$ cat src/rtl/gci_node_irq_sender_pkg.sv
`default_nettype none
// +--------------------------------------------------------------------+
// | gci_node_irq_sender_pkg: shared GCI constants for the node IRQ path |
// | Revision: 1.0                                                      |
// +--------------------------------------------------------------------+
package gci_node_irq_sender_pkg;

  localparam int PRIO_W = 8;

  typedef logic [1:0] node_irq_stt_t;

  localparam node_irq_stt_t NODE_IRQ_STT_IDLE = 2'd0;
  localparam node_irq_stt_t NODE_IRQ_STT_REQ  = 2'd1;
  localparam node_irq_stt_t NODE_IRQ_STT_HELD = 2'd2;

  // Data registers without functional reset value are left unreset.
  localparam bit DATA_RESET_ENABLE = 1'b0;

endpackage
`default_nettype wire

$ cat src/rtl/gci_irq_event_fifo.sv
`default_nettype none
// +--------------------------------------------------------------------+
// | gci_irq_event_fifo: synchronous event FIFO with occupancy count     |
// | Revision: 1.0                                                      |
// +--------------------------------------------------------------------+
module gci_irq_event_fifo
  import gci_node_irq_sender_pkg::*;
#(
  parameter int DEPTH = 4,
  parameter int WIDTH = 8
) (
  input  logic                     iCLOCK,
  input  logic                     inRESET,
  input  logic                     iPUSH,
  input  logic [WIDTH-1:0]         iPUSH_DATA,
  input  logic                     iPOP,
  output logic [WIDTH-1:0]         oHEAD,
  output logic                     oFULL,
  output logic                     oEMPTY,
  output logic [$clog2(DEPTH):0]   oCOUNT
);

  localparam int AW = $clog2(DEPTH);

  logic [WIDTH-1:0] mem_q [DEPTH];
  logic [AW-1:0]    wr_ptr_q;
  logic [AW-1:0]    rd_ptr_q;
  logic [AW:0]      count_q;

  // Pointers wrap naturally because DEPTH is a power of two.
  always_ff @(posedge iCLOCK or negedge inRESET) begin
    if (!inRESET) begin
      wr_ptr_q <= '0;
      rd_ptr_q <= '0;
      count_q  <= '0;
    end else begin
      if (iPUSH) wr_ptr_q <= wr_ptr_q + 1'b1;
      if (iPOP)  rd_ptr_q <= rd_ptr_q + 1'b1;
      case ({iPUSH, iPOP})
        2'b10:   count_q <= count_q + 1'b1;
        2'b01:   count_q <= count_q - 1'b1;
        default: count_q <= count_q;
      endcase
    end
  end

  generate
    if (DATA_RESET_ENABLE) begin : g_mem_rst
      always_ff @(posedge iCLOCK or negedge inRESET) begin
        if (!inRESET) begin
          for (int i = 0; i < DEPTH; i++) mem_q[i] <= '0;
        end else if (iPUSH) begin
          mem_q[wr_ptr_q] <= iPUSH_DATA;
        end
      end
    end else begin : g_mem_norst
      always_ff @(posedge iCLOCK) begin
        if (iPUSH) mem_q[wr_ptr_q] <= iPUSH_DATA;
      end
    end
  endgenerate

  assign oHEAD  = mem_q[rd_ptr_q];
  assign oFULL  = (count_q == DEPTH[AW:0]);
  assign oEMPTY = (count_q == '0);
  assign oCOUNT = count_q;

endmodule
`default_nettype wire

$ cat src/rtl/gci_node_irq_sender.sv
`default_nettype none
// +--------------------------------------------------------------------+
// | gci_node_irq_sender: node-side IRQ request / ACK / cause latch      |
// | Revision: 1.0                                                      |
// +--------------------------------------------------------------------+
module gci_node_irq_sender
  import gci_node_irq_sender_pkg::*;
#(
  parameter int                FIFO_DEPTH = 4,
  parameter int                CODE_W     = 8,
  parameter logic [PRIO_W-1:0] PRIO_RESET = 8'h00
) (
  input  logic                          iCLOCK,
  input  logic                          inRESET,
  input  logic                          iENABLE,
  input  logic                          iEVENT_VALID,
  input  logic [CODE_W-1:0]             iEVENT_CODE,
  input  logic                          iPRIORITY_WR,
  input  logic [PRIO_W-1:0]             iPRIORITY_DATA,
  output logic [PRIO_W-1:0]             oNODEINFO_PRIORITY,
  input  logic                          iIRQ_BUSY,
  output logic                          oIRQ,
  input  logic                          iACK,
  output logic                          oCAUSE_VALID,
  output logic [CODE_W-1:0]             oCAUSE_CODE,
  input  logic                          iCAUSE_CLEAR,
  output logic [$clog2(FIFO_DEPTH):0]   oPENDING_COUNT,
  output logic                          oOVERFLOW,
  input  logic                          iOVF_CLEAR
);

  node_irq_stt_t       state_q;
  node_irq_stt_t       state_d;
  logic                cause_valid_q;
  logic [CODE_W-1:0]   cause_code_q;
  logic                ovf_q;
  logic [PRIO_W-1:0]   prio_q;

  logic                w_full;
  logic                w_empty;
  logic [CODE_W-1:0]   w_head;
  logic                w_ack_ok;
  logic                w_push;
  logic                w_drop;

  assign w_ack_ok = (state_q == NODE_IRQ_STT_REQ) && iACK && !iIRQ_BUSY;
  assign w_push   = iEVENT_VALID && iENABLE && (!w_full || w_ack_ok);
  assign w_drop   = iEVENT_VALID && iENABLE && w_full && !w_ack_ok;

  gci_irq_event_fifo #(
    .DEPTH (FIFO_DEPTH),
    .WIDTH (CODE_W)
  ) u_fifo (
    .iCLOCK     (iCLOCK),
    .inRESET    (inRESET),
    .iPUSH      (w_push),
    .iPUSH_DATA (iEVENT_CODE),
    .iPOP       (w_ack_ok),
    .oHEAD      (w_head),
    .oFULL      (w_full),
    .oEMPTY     (w_empty),
    .oCOUNT     (oPENDING_COUNT)
  );

  always_ff @(posedge iCLOCK or negedge inRESET) begin
    if (!inRESET) state_q <= NODE_IRQ_STT_IDLE;
    else          state_q <= state_d;
  end

  // An event arriving this cycle lets an idle node request on the next one.
  always_comb begin
    state_d = state_q;
    case (state_q)
      NODE_IRQ_STT_IDLE:
        if ((!w_empty || w_push) && !cause_valid_q) state_d = NODE_IRQ_STT_REQ;
      NODE_IRQ_STT_REQ:
        if (w_ack_ok) state_d = NODE_IRQ_STT_HELD;
      NODE_IRQ_STT_HELD:
        if (iCAUSE_CLEAR) state_d = NODE_IRQ_STT_IDLE;
      default:
        state_d = NODE_IRQ_STT_IDLE;
    endcase
  end

  always_comb begin
    oIRQ = (state_q == NODE_IRQ_STT_REQ) && !iIRQ_BUSY;
  end

  always_ff @(posedge iCLOCK or negedge inRESET) begin
    if (!inRESET) begin
      cause_valid_q <= 1'b0;
      cause_code_q  <= '0;
      ovf_q         <= 1'b0;
      prio_q        <= PRIO_RESET;
    end else begin
      if (w_ack_ok) begin
        cause_valid_q <= 1'b1;
        cause_code_q  <= w_head;
      end else if (iCAUSE_CLEAR && (state_q == NODE_IRQ_STT_HELD)) begin
        cause_valid_q <= 1'b0;
      end
      if (w_drop)          ovf_q <= 1'b1;
      else if (iOVF_CLEAR) ovf_q <= 1'b0;
      if (iPRIORITY_WR) prio_q <= iPRIORITY_DATA;
    end
  end

  assign oCAUSE_VALID       = cause_valid_q;
  assign oCAUSE_CODE        = cause_code_q;
  assign oOVERFLOW          = ovf_q;
  assign oNODEINFO_PRIORITY = prio_q;

endmodule
`default_nettype wire
$ cat config.mk
export PLATFORM = ihp-sg13g2
export DESIGN_NAME = gci_node_irq_sender
export DESIGN_NICKNAME = d
export VERILOG_FILES = /design/src/rtl/gci_node_irq_sender_pkg.sv /design/src/rtl/gci_irq_event_fifo.sv /design/src/rtl/gci_node_irq_sender.sv
export SDC_FILE = /design/constraint.sdc
export NUM_CORES = 1
export LEC_CHECK = 0
export ABC_CLOCK_PERIOD_IN_PS = 1900
export BUFFER_PORTS_ARGS = -buffer_cell sg13g2_buf_4
export CORE_MARGIN = 25
export CORE_UTILIZATION = 34
export CTS_CLUSTER_SIZE = 6
export DETAILED_ROUTE_END_ITERATION = 6
export GPL_TIMING_DRIVEN = 0
export SYNTH_ARGS = -nofsm -noshare
export SYNTH_HDL_FRONTEND = slang
export SYNTH_SLANG_ARGS = --single-unit
$ cat constraint.sdc
create_clock -name iCLOCK -period 1.9 [get_ports iCLOCK]
set_input_delay 0.19 -clock iCLOCK [delete_from_list [all_inputs] [get_ports iCLOCK]]
set_output_delay 0.19 -clock iCLOCK [all_outputs]
set_load 0.01 [all_outputs]
# --- After elaboration in Yosys (flattened, before gate mapping) ---
# Memory sizes are Yosys's and may differ from the RTL's. A register that Yosys moved wholly into a read port is not among the register bits.
# Index checks and enable logic that the tools add are counted.
totals:
  reg_bits: 19
  mem_bits_rw: 32
  input_bits: 25
  out_inout_bits: 22
  word_cells: 54
  memories: 1
mem_list:
  columns: ["name", "depth", "word_bits", "rd", "rd_clocked_by_memory_dff", "write_ports", "line", "text"]
  rows:
  - ["u_fifo.mem_q", 4, 8, 1, 1, 1, "gci_irq_event_fifo.sv:25", "logic [WIDTH-1:0] mem_q [DEPTH];"]
classes:
  add_sub_neg: 4
  n_eq_ne: 8
  mux: 11
  reduce_logical: 23
ops:
  columns: ["cell", "n"]
  rows:
  - ["$logic_and 1x1->1", 9]
  - ["$logic_not 1->1", 6]
  - ["$mux 1", 6]
  - ["$mux 2", 3]
  - ["$pmux 2 s3", 1]
  - ["$pmux 3 s2", 1]
  - ["$reduce_bool 2->1", 3]
  - ["$add 2x1->2 const B", 2]
  - ["$eq 2x1->1 const B", 2]
  - ["$eq 2x2->1 const B", 2]
  - ["$ne 2x2->1 const B", 2]
  - ["$add 3x1->3 const B", 1]
  - ["$eq 3x3->1 const B", 1]
  - ["$logic_not 3->1", 1]
  - ["$reduce_and 3->1", 1]
  - ["$sub 3x1->3 const B", 1]
  - ["$logic_not 2->1", 1]
  - ["$logic_or 1x1->1", 2]
  - ["$ne 2x1->1 const B", 1]

# --- Longest topological paths before layout ---
# Gate-level depths: netlist of the first run.
logic_depth:
  ltp_word: 9
  ltp_mapped: 6

# --- Cells and area by module ---
# Synthesis of the first run repeated with hierarchy kept, for this count alone.
unflattened:
  cells_unflattened: 169
  hier_area_um2: 4664.8
by_module_without_submodules:
  columns: ["mod", "n_inst", "cells_each", "area_per_inst_um2", "seq_area_each_um2"]
  rows:
  - ["gci_irq_event_fifo", 1, 110, 3166.1, 1910.6]
  - ["gci_node_irq_sender", 1, 59, 1498.7, 979.8]

# --- Least setup slack after synthesis of the first run ---
# No wires, ideal clock.
synth_path:
  path_kind: "flip-flop to flip-flop"
  from: "reg state_q[0]"
  to: "mem u_fifo.mem_q[0][0]"
  arrival_ns: 0.829
  required_time_ns: 1.778
  path_slack_ns: 0.950
  stages_incl_launch_ff: 7
  synth_period_minus_slack_ns: 0.950
  path_cell_list: "dfrbpq_1 nor2b_2 and2_1 buf_8 o21ai_1 buf_4 mux2_1"
synth_between:
  elab_chain_cells: 7
synth_lines:
  columns: ["item", "line", "text"]
  rows:
  - ["start: declaration", "gci_node_irq_sender.sv:32", "node_irq_stt_t state_q;"]
  - ["start signal: assignment", "gci_node_irq_sender.sv:67", "else state_q <= state_d;"]
  - ["$eq 2x1->1", "gci_node_irq_sender.sv:46", "assign w_ack_ok = (state_q == NODE_IRQ_STT_REQ) && iACK && !iIRQ_BUSY;"]
  - ["$logic_and 1x1->1 (2 in series)", "gci_node_irq_sender.sv:46", null]
  - ["$logic_or 1x1->1", "gci_node_irq_sender.sv:47", "assign w_push = iEVENT_VALID && iENABLE && (!w_full || w_ack_ok);"]
  - ["$logic_and 1x1->1", "gci_node_irq_sender.sv:47", null]
  - ["$mux 1", "gci_irq_event_fifo.sv:58", "if (iPUSH) mem_q[wr_ptr_q] <= iPUSH_DATA;"]
  - ["$mux 1 (not written as such)", "gci_irq_event_fifo.sv:58", null]
  - ["end: declaration", "gci_irq_event_fifo.sv:25", null]
# No other way between the ends.

# --- Final worst setup path of the first run ---
layout_path:
  from: "reg state_q[0]"
  to: "reg u_fifo.count_q[0], in the netlist u_fifo.oCOUNT[0]"
layout_between:
  elab_chain_cells: 7
layout_lines:
  columns: ["item", "line", "text"]
  rows:
  - ["$eq 2x1->1 (*)", "gci_node_irq_sender.sv:46", null]
  - ["$logic_and 1x1->1 (*) (2 in series)", "gci_node_irq_sender.sv:46", null]
  - ["$logic_or 1x1->1", "gci_node_irq_sender.sv:47", null]
  - ["$logic_and 1x1->1", "gci_node_irq_sender.sv:47", null]
  - ["$eq 2x1->1 or $eq 2x2->1 (tied branches)", "gci_irq_event_fifo.sv:39", "case ({iPUSH, iPOP})"]
  - ["$pmux 3 s2 or $reduce_bool 2->1 (tied branches)", null, null]
  - ["end signal: assignment", "gci_irq_event_fifo.sv:40", "2'b10: count_q <= count_q + 1'b1;"]
  - ["end signal: assignment", "gci_irq_event_fifo.sv:41", "2'b01: count_q <= count_q - 1'b1;"]
  - ["end signal: assignment", "gci_irq_event_fifo.sv:42", "default: count_q <= count_q;"]
  - ["end: declaration", "gci_irq_event_fifo.sv:28", "logic [AW:0] count_q;"]
# Every way passes the cells marked *; elsewhere a longest branch is shown, timed or not.
# A chain may end at the register's enable or synchronous reset.

==> impl_metrics.tcl, run 1 <==
set metrics [dict create \
    ios 47 \
    final_cell_area_sq_mm 0.00607 \
    routed-via-count 1606 \
    fin_skew_ps 2.02 \
    firstDrtPassIters 4 \
    crit_top_cell "buf_8" \
    ir_drop_mv 6.45 \
    first_global_vias 1780 \
    netlist_area_sq_mm 0.00471 \
    holdWs_ps 60.2 \
    dieHeight_microns 168 \
    drcViolationCount 0 \
    cts_root_buf "buf_4" \
    fin_crit_sh_pct 66.2 \
    min_to "oNODEINFO_PRIORITY[3]$_DFFE_PN0P_" \
    multi_input_area_sq_mm 0.00167 \
    dpl_cell_area_sq_mm 0.00564 \
    place_inst 258 \
    start_kind "flip-flop" \
    antenna_found_initial 0 \
    postCtsResizedCells 0 \
    dieArea_sq_mm 0.0281 \
    worstPathCellList "nor2b_2 > and2_1 > buf_8 > buf_8 > buf_1 > a21oi_1 > a22oi_1" \
    drv_fanout 1 \
    netlist_instances 175 \
    ant_nets 0 \
    clock_sinks 59 \
    fill_cells 740 \
    worstSetupPathType "flip-flop to flip-flop" \
    wl_metal2_microns 3940 \
    switching_share_pct 19.8 \
    gr-usage-all-layers_pct 4.26 \
    num_rows 30 \
    drtIter0Drc 85 \
    syn_area_per_cell_sq_um 26.9 \
    r2r_cells 7 \
    setup.worst_path.end_class "flip-flop" \
    hold_class "input port to flip-flop" \
    slowest_delay_ps 250 \
    seq_area_frac_synth_pct 61.4 \
    fmax_mhz 796 \
    final_cells 281 \
    via_per_inst 5.72 \
    clk_latency_ps 320 \
    setup_violations 0 \
    start_util_pct 35.4 \
    synth.distinct_cells 27 \
    drive_above_1_share_pct 26.3 \
    grt_max_degree 17 \
    path_depth 7 \
    grt_pass1_wl_microns 12800 \
    wl_per_cell_microns 29.2 \
    status "finished with violations" \
    wirelength_microns 8200 \
    cts_buffers 17 \
    overflow 0 \
    slowest_stage "buf_1" \
    port_buffers 45 \
    cap_violations 0 \
    power_frac_clock_pct 21.0 \
    antenna_cells 0 \
    p_seq_share_pct 55.6 \
    hold_start "iPRIORITY_DATA[3]" \
    tns_ps 0 \
    reg2reg_to "u_fifo.oCOUNT[0]$_DFFE_PN0P_" \
    crit_buf_inv 3 \
    relSlewSlack_pct 85.4 \
    p_leak_nw 500 \
    r2r_slack_ps 640 \
    regArea_sq_mm 0.00289 \
    cts.htree.levels 4 \
    area_growth_pct 29.0 \
    die_w_microns 168 \
    clockBufferDepth 2 \
    violations "fanout limit" \
    r2r-start "state_q[0]$_DFFE_PN0P_" \
    worstHoldPathCells 2 \
    synth_seq_cells 59 \
    required_ps 2100 \
    rsz0062_at_grt "no" \
    cts_tree "done" \
    internal_power_mw 3.77 \
    postCtsSetupRepairBufs 0 \
    cts.clk_slew.worst_paths_ps 30 \
    p_sw_uw 932 \
    cp.arrival_ps 1450 \
    dp_hpwl_microns 6180 \
    core_area_sq_mm 0.0133 \
    layout.nets 303 \
    final_hold_viol_count 0 \
    layout_min_cycle_time_ps 1260 \
    taps 0 \
    comb_power_share_pct 23.4 \
    tightestPinTransition_ps 367 \
    finalWeightedCongestion 0.537 \
    wl_metal3_microns 4180 \
    yosys_warnings 1 \
    drv_slew 0 \
    powerDensity_mw_per_mm2 775 \
    path_delay_family "buffers and inverters" \
    crit_fanout 8 \
    metal4_length_microns 77 \
]
==> worst max-delay path by stage <==
stage / from / slack (ps) / endpoint
5_1_grt: state_q[0]$_DFFE_PN0P_ / 510 / u_fifo.oCOUNT[0]$_DFFE_PN0P_
3_3_place_gp: iENABLE / 720 / u_fifo.mem_q[3][0]$_DFFE_PP_
2_1_floorplan: state_q[0]$_DFFE_PN0P_ / 950 / u_fifo.mem_q[0][0]$_DFFE_PP_
3_5_place_dp: iACK / 620 / oCAUSE_CODE[2]$_DFFE_PN0P_
6_report: state_q[0]$_DFFE_PN0P_ / 640 / u_fifo.oCOUNT[0]$_DFFE_PN0P_
4_1_cts: state_q[0]$_DFFE_PN0P_ / 620 / u_fifo.oCOUNT[0]$_DFFE_PN0P_
==> cell usage after synthesis <==
cell / instances / area [sq um]
nor2_2: 1 / 10.9
buf_2: 2 / 18.1
nor2_1: 3 / 21.8
mux2_1: 48 / 871
and2_1: 5 / 45.4
buf_8: 2 / 47.2
buf_4: 3 / 43.5
o21ai_1: 6 / 54.4
mux4_1: 8 / 305
inv_1: 2 / 10.9
nand2_1: 4 / 29.0
a21oi_2: 1 / 14.5
nor2b_1: 2 / 18.1
a22oi_1: 4 / 43.4
a21oi_1: 3 / 27.2
and3_1: 1 / 12.7
nor2b_2: 2 / 25.4
nand3b_1: 1 / 12.7
buf_1: 2 / 14.5
nor3_1: 2 / 18.1
nand2_2: 1 / 10.9
tiehi: 1 / 7.26
dfrbpq_1: 59 / 2890
nand3_1: 2 / 18.1
xnor2_1: 7 / 102
nand2b_1: 1 / 9.07
a21o_1: 2 / 25.4
==> kinds of logic (layout without fill, tap and decap cells) <==
| kind of cell | Yosys count | count (layout) | synth area share [%] |
|---|---|---|---|
| AND/OR/NAND/NOR | 25 | 25 | 4.93 |
| buffers and inverters | 11 | 86 | 2.85 |
| other | 1 | 32 | 0.154 |
| flip-flops | 59 | 59 | 61.4 |
| AO/OA/AOI/OAI | 16 | 16 | 3.50 |
| XOR/XNOR | 7 | 7 | 2.16 |
| multiplexers | 56 | 56 | 25.0 |
==> per-layer routing <==
layer | vias up | part of all wire (%) | GRT usage (%)
Metal3 | 19 | 51 | 7.66
Metal1 | 866 | - | -
Metal4 | 0 | 0.94 | 0
Metal2 | 721 | 48 | 9.56
Metal5 | - | 0 | 0
==> power by group through the flow <==
stage	clock [mW]	sequential (mW)	combinational, mW
2_1_floorplan	0	2.60	0.738
3_3_place_gp	0	2.63	1.08
3_5_place_dp	0	2.63	1.12
4_1_cts	1.01	2.62	1.12
5_1_grt	1.07	2.66	1.21
6_report	0.989	2.61	1.10
==> final cells by class <==
class                           instances  area share (%)
Clock inverter                          5           0.448
Timing Repair Buffer                   53            11.9
Sequential cell                        59            47.6
Tie cell                               32            3.83
Buffer                                  9            2.03
Multi-Input combinational cell        104            27.6
Inverter                                2           0.179
Clock buffer                           17            6.46
==> sequential cells by signal (all words and copies together), names as in the netlist <==
signal / cells
oOVERFLOW: 1
oCAUSE_VALID: 1
u_fifo.rd_ptr_q: 2
state_q: 2
u_fifo.wr_ptr_q: 2
oNODEINFO_PRIORITY: 8
oCAUSE_CODE: 8
u_fifo.oCOUNT: 3
u_fifo.mem_q: 32
==> repair_timing <==
item	CTS	global route
hold buffers	0	1
hold endpoints to repair	0	1
setup endpoints to repair	0	0
==> stage by stage <==
step	worst slack, ps	power (mW)	util, %
final	643	4.70	45.7
after global routing	513	4.94	45.7
after CTS	623	4.75	45.6
after detailed placement	618	3.75	42.4
after global placement	722	3.70	42.0
after floorplan	950	3.33	-
==> layout by cell type, fill, tap and decap left out, drive strengths merged <==
master,Yosys,final
dfrbpq,59,59
nand3b,1,1
and3,1,1
mux2,48,48
a21oi,4,4
dlygate4sd3,0,1
nand3,2,2
nor2,4,4
nor3,2,2
xnor2,7,7
tiehi,1,32
mux4,8,8
a21o,2,2
inv,2,7
nand2,5,5
nand2b,1,1
and2,5,5
nor2b,4,4
a22oi,4,4
o21ai,6,6
buf,9,78
Power figures use the tool's default switching activity.
==> run 2, diff against run 1 <==
- ABC_AREA: unset -> 1
- ABC_CLOCK_PERIOD_IN_PS: 1900 -> 1150
- clock period: 1.9 -> 1.15 ns (I/O delays scaled with it)
==> impl_metrics.tcl, run 2 <==
set metrics [dict create \
    final_util_pct 47.8 \
    drv_slew 0 \
    setup_ws_ps 50.8 \
    start_util_pct 34.8 \
    powerDensity_mw_per_mm2 1190 \
    worstSetupPathType "flip-flop to flip-flop" \
    cts_root_buf "buf_4" \
    dieHeight_microns 170 \
    r2r_slack_ps 50 \
    r2r-start "state_q[0]$_DFFE_PN0P_" \
    status "finished with violations" \
    fill_cells 818 \
    p_seq_share_pct 53.7 \
    area_growth_pct 37.3 \
    holdWs_ps 20.7 \
    netlist_area_sq_mm 0.00486 \
    pre_cts_slack_ps -250 \
    grt_pass1_wl_microns 15200 \
    comb_power_share_pct 25.5 \
    cts_buffers 17 \
    antenna_found_initial 0 \
    cts.htree.levels 4 \
    min_to "u_fifo.mem_q[0][1]$_DFFE_PP_" \
    regArea_sq_mm 0.00290 \
    switching_share_pct 24.1 \
    top_register "u_fifo.mem_q" \
    yosysMostFrequentCell "o21ai_1" \
    drcViolationCount 0 \
    dominantRegCellSynth "dfrbpq_1" \
    relSlewSlack_pct 90.7 \
    ant_nets 0 \
    setup.worst_path.end_class "flip-flop" \
    hold_class "input port to flip-flop" \
    internal_power_mw 6.03 \
    seq_area_frac_synth_pct 59.5 \
    fmax_mhz 910 \
    setup_violations 0 \
    reg2reg_to "oCAUSE_CODE[1]$_DFFE_PN0P_" \
    wl_per_cell_microns 24.5 \
    cts.clk_slew.worst_paths_ps 30 \
    tns_ps 0 \
    gr-usage-all-layers_pct 4.87 \
    clk_latency_ps 330 \
    wirelength_microns 9770 \
    final_common_cell "o21ai_1" \
    p_sw_mw 1.92 \
    worstHoldPathCells 3 \
    cap_violations 0 \
    largest_register_ffs 32 \
    drive_above_1_share_pct 23.6 \
    p_leak_nw 503 \
    ir_drop_mv 13.0 \
    ios 47 \
    first_global_vias 2273 \
    fin_crit_sh_pct 95.6 \
    final_hold_viol_count 0 \
    required_ps 1360 \
    r2r_cells 8 \
    layout_min_cycle_time_ps 1100 \
    drv_fanout 1 \
    grt_max_degree 17 \
    fin_skew_ps 2.53 \
    dieArea_sq_mm 0.0287 \
    rsz0062_at_grt "yes" \
    start_kind "flip-flop" \
    clockBufferDepth 2 \
    hold_start "iEVENT_CODE[1]" \
    via_per_inst 5.33 \
    yosys_warnings 1 \
    taps 0 \
    overflow 0 \
    final_cell_mix "o21ai_1 (60), dfrbpq_1 (54), buf_4 (53), nand2_1 (46), tiehi (32)" \
    synth_top_area_share_pct 59.5 \
    finalWeightedCongestion 0.522 \
    cts_tree "done" \
    synth.distinct_cells 24 \
    antenna_cells 0 \
    multi_input_area_sq_mm 0.00160 \
    tightestPinTransition_ps 233 \
    core_area_sq_mm 0.0139 \
    cp.arrival_ps 1310 \
    crit_fanout 8 \
    clock_sinks 59 \
    synth_area_leaders "dfrbpq_1 (59%), o21ai_1 (11%), nand2_1 (6.9%)" \
    firstDrtPassIters 4 \
    dp_hpwl_microns 7410 \
    routed-via-count 2128 \
    port_buffers 45 \
    drtIter0Drc 118 \
    yosys.area.top_type "dfrbpq_1" \
    violations "fanout limit" \
    layout.nets 421 \
    power_frac_clock_pct 20.8 \
    netlist_instances 267 \
    synth_seq_cells 59 \
    syn_area_per_cell_sq_um 18.2 \
    synth_common_cells "o21ai_1 (60), dfrbpq_1 (59), nand2_1 (46)" \
    die_w_microns 170 \
    num_rows 31 \
]
run 2: timing repair:
| item | 4_1_cts | 5_1_grt |
|---|---|---|
| hold buffers | 9 | 1 |
| setup buffers | 3 | 10 |
| endpoints found under the setup margin | 34 | 35 |
| pin swaps | 2 | 6 |
| gates resized for setup | 18 | 15 |
| endpoints found under the hold margin | 9 | 1 |
run 2: layout make-up:
class	instances	area share, %
Tie cell	32	3.48
Buffer	12	3.24
Clock buffer	17	5.88
Inverter	26	2.26
Multi-Input combinational cell	167	24.0
Sequential cell	59	43.5
Timing Repair Buffer	81	17.2
Clock inverter	5	0.408
run 2: power groups by stage:
stage | combinational, mW | clock (mW) | sequential (mW)
3_3_place_gp | 1.78 | 0 | 4.24
4_1_cts | 1.98 | 1.69 | 4.25
2_1_floorplan | 1.12 | 0 | 4.22
3_5_place_dp | 1.88 | 0 | 4.27
5_1_grt | 2.26 | 1.78 | 4.34
6_report | 2.02 | 1.65 | 4.27
run 2: routing by layer:
metal	up-vias	wire length [microns]	share of wire, %	GRT usage (%)
Metal2	941	5090	52	11.5
Metal4	0	85	0.87	0
Metal3	20	4590	47	8.29
Metal5	-	0	0	0
Metal1	1167	-	-	-
run 2: kinds of logic after synthesis:
group,share of synthesized area [%]
other,0.149
buffers and inverters,7.36
multiplexers,5.97
XOR/XNOR,1.49
AND/OR/NAND/NOR,12.8
flip-flops,59.5
AO/OA/AOI/OAI,12.7
run 2: worst max-delay path by stage:
stage	cells after the start	slack [ps]	start	endpoint
2_1_floorplan	9	200	state_q[0]$_DFFE_PN0P_	u_fifo.mem_q[3][0]$_DFFE_PP_
6_report	8	50	state_q[0]$_DFFE_PN0P_	oCAUSE_CODE[1]$_DFFE_PN0P_
4_1_cts	10	2	state_q[0]$_DFFE_PN0P_	u_fifo.mem_q[2][1]$_DFFE_PP_
5_1_grt	10	-40	state_q[0]$_DFFE_PN0P_	u_fifo.mem_q[2][5]$_DFFE_PP_
3_5_place_dp	8	-250	u_fifo.rd_ptr_q[0]$_DFFE_PN0P_	oCAUSE_CODE[2]$_DFFE_PN0P_
3_3_place_gp	6	100	u_fifo.rd_ptr_q[0]$_DFFE_PN0P_	oCAUSE_CODE[2]$_DFFE_PN0P_
run 2: worst max-delay path, cell delays in order (launching register included):
cell      delay [ps]
dfrbpq_2         200
inv_4             30
nor2_2            50
nand3_1           80
buf_4            100
buf_1             90
inv_1            100
buf_4            160
mux2_1           170
run 2: stage by stage:
step / total power [mW] / cell area, sq um / instances
2_1_floorplan: 5.34 / 5080 / 298
3_3_place_gp: 6.01 / 5740 / 343
3_5_place_dp: 6.15 / 5830 / 356
4_1_cts: 7.92 / 6490 / 390
5_1_grt: 8.38 / 6670 / 399
6_report: 7.95 / 6670 / 399
==> run 3, diff against run 2 <==
- ABC_AREA: 1 -> unset
- CORE_UTILIZATION: 34 -> 50
- PLACE_DENSITY: unset -> 0.77
==> impl_metrics.tcl, run 3 (synthesis results as in run 1) <==
set metrics [dict create \
    status "finished with violations" \
    violations "fanout limit" \
    dieArea_sq_mm 0.0216 \
    final_util_pct 70.0 \
    finalWeightedCongestion 0.543 \
    relSlewSlack_pct 89.4 \
    start_kind "flip-flop" \
    pre_cts_slack_ps -76.1 \
    overflow 0 \
    switching_share_pct 19.8 \
    ios 47 \
    cts.htree.levels 4 \
    dpl_cell_area_sq_mm 0.00564 \
    setup.worst_path.end_class "flip-flop" \
    num_rows 25 \
    routed-via-count 1679 \
    crit_end "u_fifo.mem_q[0][6]$_DFFE_PP_" \
    setup_ws_ps 68.9 \
    layout_min_cycle_time_ps 1080 \
    cp-startpoint "u_fifo.oCOUNT[0]$_DFFE_PN0P_" \
    powerDensity_mw_per_mm2 1230 \
    grt_pass1_wl_microns 12700 \
    cap_violations 0 \
    area_growth_pct 35.6 \
    tightestPinTransition_ps 265 \
    top_register "u_fifo.mem_q" \
    antenna_cells 0 \
    ir_drop_mv 8.11 \
    power_frac_clock_pct 21.0 \
    cp.arrival_ps 1290 \
    drv_fanout 1 \
    required_ps 1360 \
    dieHeight_microns 147 \
    taps 0 \
    cts_tree "done" \
    layout.nets 321 \
    final_hold_viol_count 0 \
    gr-usage-all-layers_pct 5.58 \
    internal_power_mw 6.28 \
    drive_above_1_share_pct 25.8 \
    final_cell_mix "dfrbpq_1 (59), buf_4 (50), mux2_1 (48), tiehi (32), buf_8 (19)" \
    final_common_cell "dfrbpq_1" \
    cts_buffers 17 \
    fin_crit_sh_pct 94.0 \
    p_seq_share_pct 55.2 \
    clock_sinks 59 \
    p_leak_nw 228 \
    r2r-start "u_fifo.oCOUNT[0]$_DFFE_PN0P_" \
    comb_power_share_pct 23.8 \
    p_sw_mw 1.55 \
    drtIter0Drc 99 \
    worstSetupPathType "flip-flop to flip-flop" \
    crit_fanout 8 \
    clk_latency_ps 330 \
    reg2reg_to "u_fifo.mem_q[0][6]$_DFFE_PP_" \
    wl_per_cell_microns 27.5 \
    drcViolationCount 0 \
    clockBufferDepth 2 \
    first_global_vias 1855 \
    grt_max_degree 17 \
    rsz0062_at_grt "no" \
    holdWs_ps 61.6 \
    start_util_pct 51.6 \
    cts.clk_slew.worst_paths_ps 30 \
    drv_slew 0 \
    largest_register_ffs 32 \
    r2r_cells 5 \
    total_power_mw 7.83 \
    wirelength_microns 8220 \
    cts_root_buf "buf_4" \
    port_buffers 45 \
    r2r_slack_ps 70 \
    fmax_mhz 925 \
    die_w_microns 147 \
    hold_class "input port to flip-flop" \
    ant_nets 0 \
    final_cell_area_sq_mm 0.00638 \
    setup_violations 0 \
    firstDrtPassIters 4 \
    via_per_inst 5.62 \
    fin_skew_ps 2.61 \
    antenna_found_initial 0 \
    dp_hpwl_microns 5920 \
    core_area_sq_mm 0.00912 \
]
==> run 3: cell count changes in the layout (fill, tap and decap cells not counted), sizes merged, moves of 8 or more <==
cell         before  now
inv              31    7
nor2             13    4
nand2            46    5
buf             100   79
mux4              0    8
mux2             16   48
o21ai            60    6
dlygate4sd3      10   18
==> run 3: what timing repair did <==
action,4_1_cts,5_1_grt
hold buffers,18,0
setup buffers,1,0
hold endpoints to repair,42,0
endpoints found under the setup margin,15,7
pin swaps,1,0
resized for setup,2,1
==> run 3: worst min path at each step <==
stage | startpoint | depth (start not counted) | endpoint | slack [ps]
6_report | iIRQ_BUSY | 4 | state_q[1]$_DFFE_PN0P_ | 60
5_1_grt | iIRQ_BUSY | 4 | state_q[1]$_DFFE_PN0P_ | 50
3_5_place_dp | iCAUSE_CLEAR | 2 | state_q[1]$_DFFE_PN0P_ | 280
2_1_floorplan | iCAUSE_CLEAR | 1 | state_q[1]$_DFFE_PN0P_ | 200
4_1_cts | iIRQ_BUSY | 4 | state_q[1]$_DFFE_PN0P_ | 50
3_3_place_gp | iCAUSE_CLEAR | 2 | state_q[1]$_DFFE_PN0P_ | 280
==> run 3: cell type report <==
class                           count  area [sq um]
Sequential cell                    59          2890
Fill cell                         399          2740
Multi-Input combinational cell    104          1670
Timing Repair Buffer               71          1030
Clock buffer                       17           392
Tie cell                           32           232
Buffer                              9           123
Clock inverter                      5          27.2
Inverter                            2          10.9
==> run 3: metal layers <==
metal	vias up	global-route usage, %	routed length [microns]
Metal4	0	0	66
Metal1	898	-	-
Metal5	-	0	0
Metal2	770	13.9	4340
Metal3	11	8.99	3810
==> run 3: worst max-delay path, stage by stage (launching register included) <==
cell and delay (ps):
dfrbpq_1 230, nor2_2 110, nand2_1 140, o21ai_1 130, buf_4 170, mux2_1 180
==> run 3: through the flow <==
| step | setup TNS [ps] | cells |
|---|---|---|
| floorplan | 0 | 206 |
| CTS | 0 | 299 |
| detailed placement | -508 | 258 |
| global route | 0 | 299 |
| global placement | 0 | 251 |
| finish | 0 | 299 |
==> run 3: power by group through the flow <==
stage               sequential, mW  clock (mW)  combinational [mW]
finish                        4.32        1.64                1.86
global route                  4.40        1.78                2.02
CTS                           4.33        1.67                1.89
detailed placement            4.35           0                1.83
global placement              4.33           0                1.76
floorplan                     4.29           0                1.22
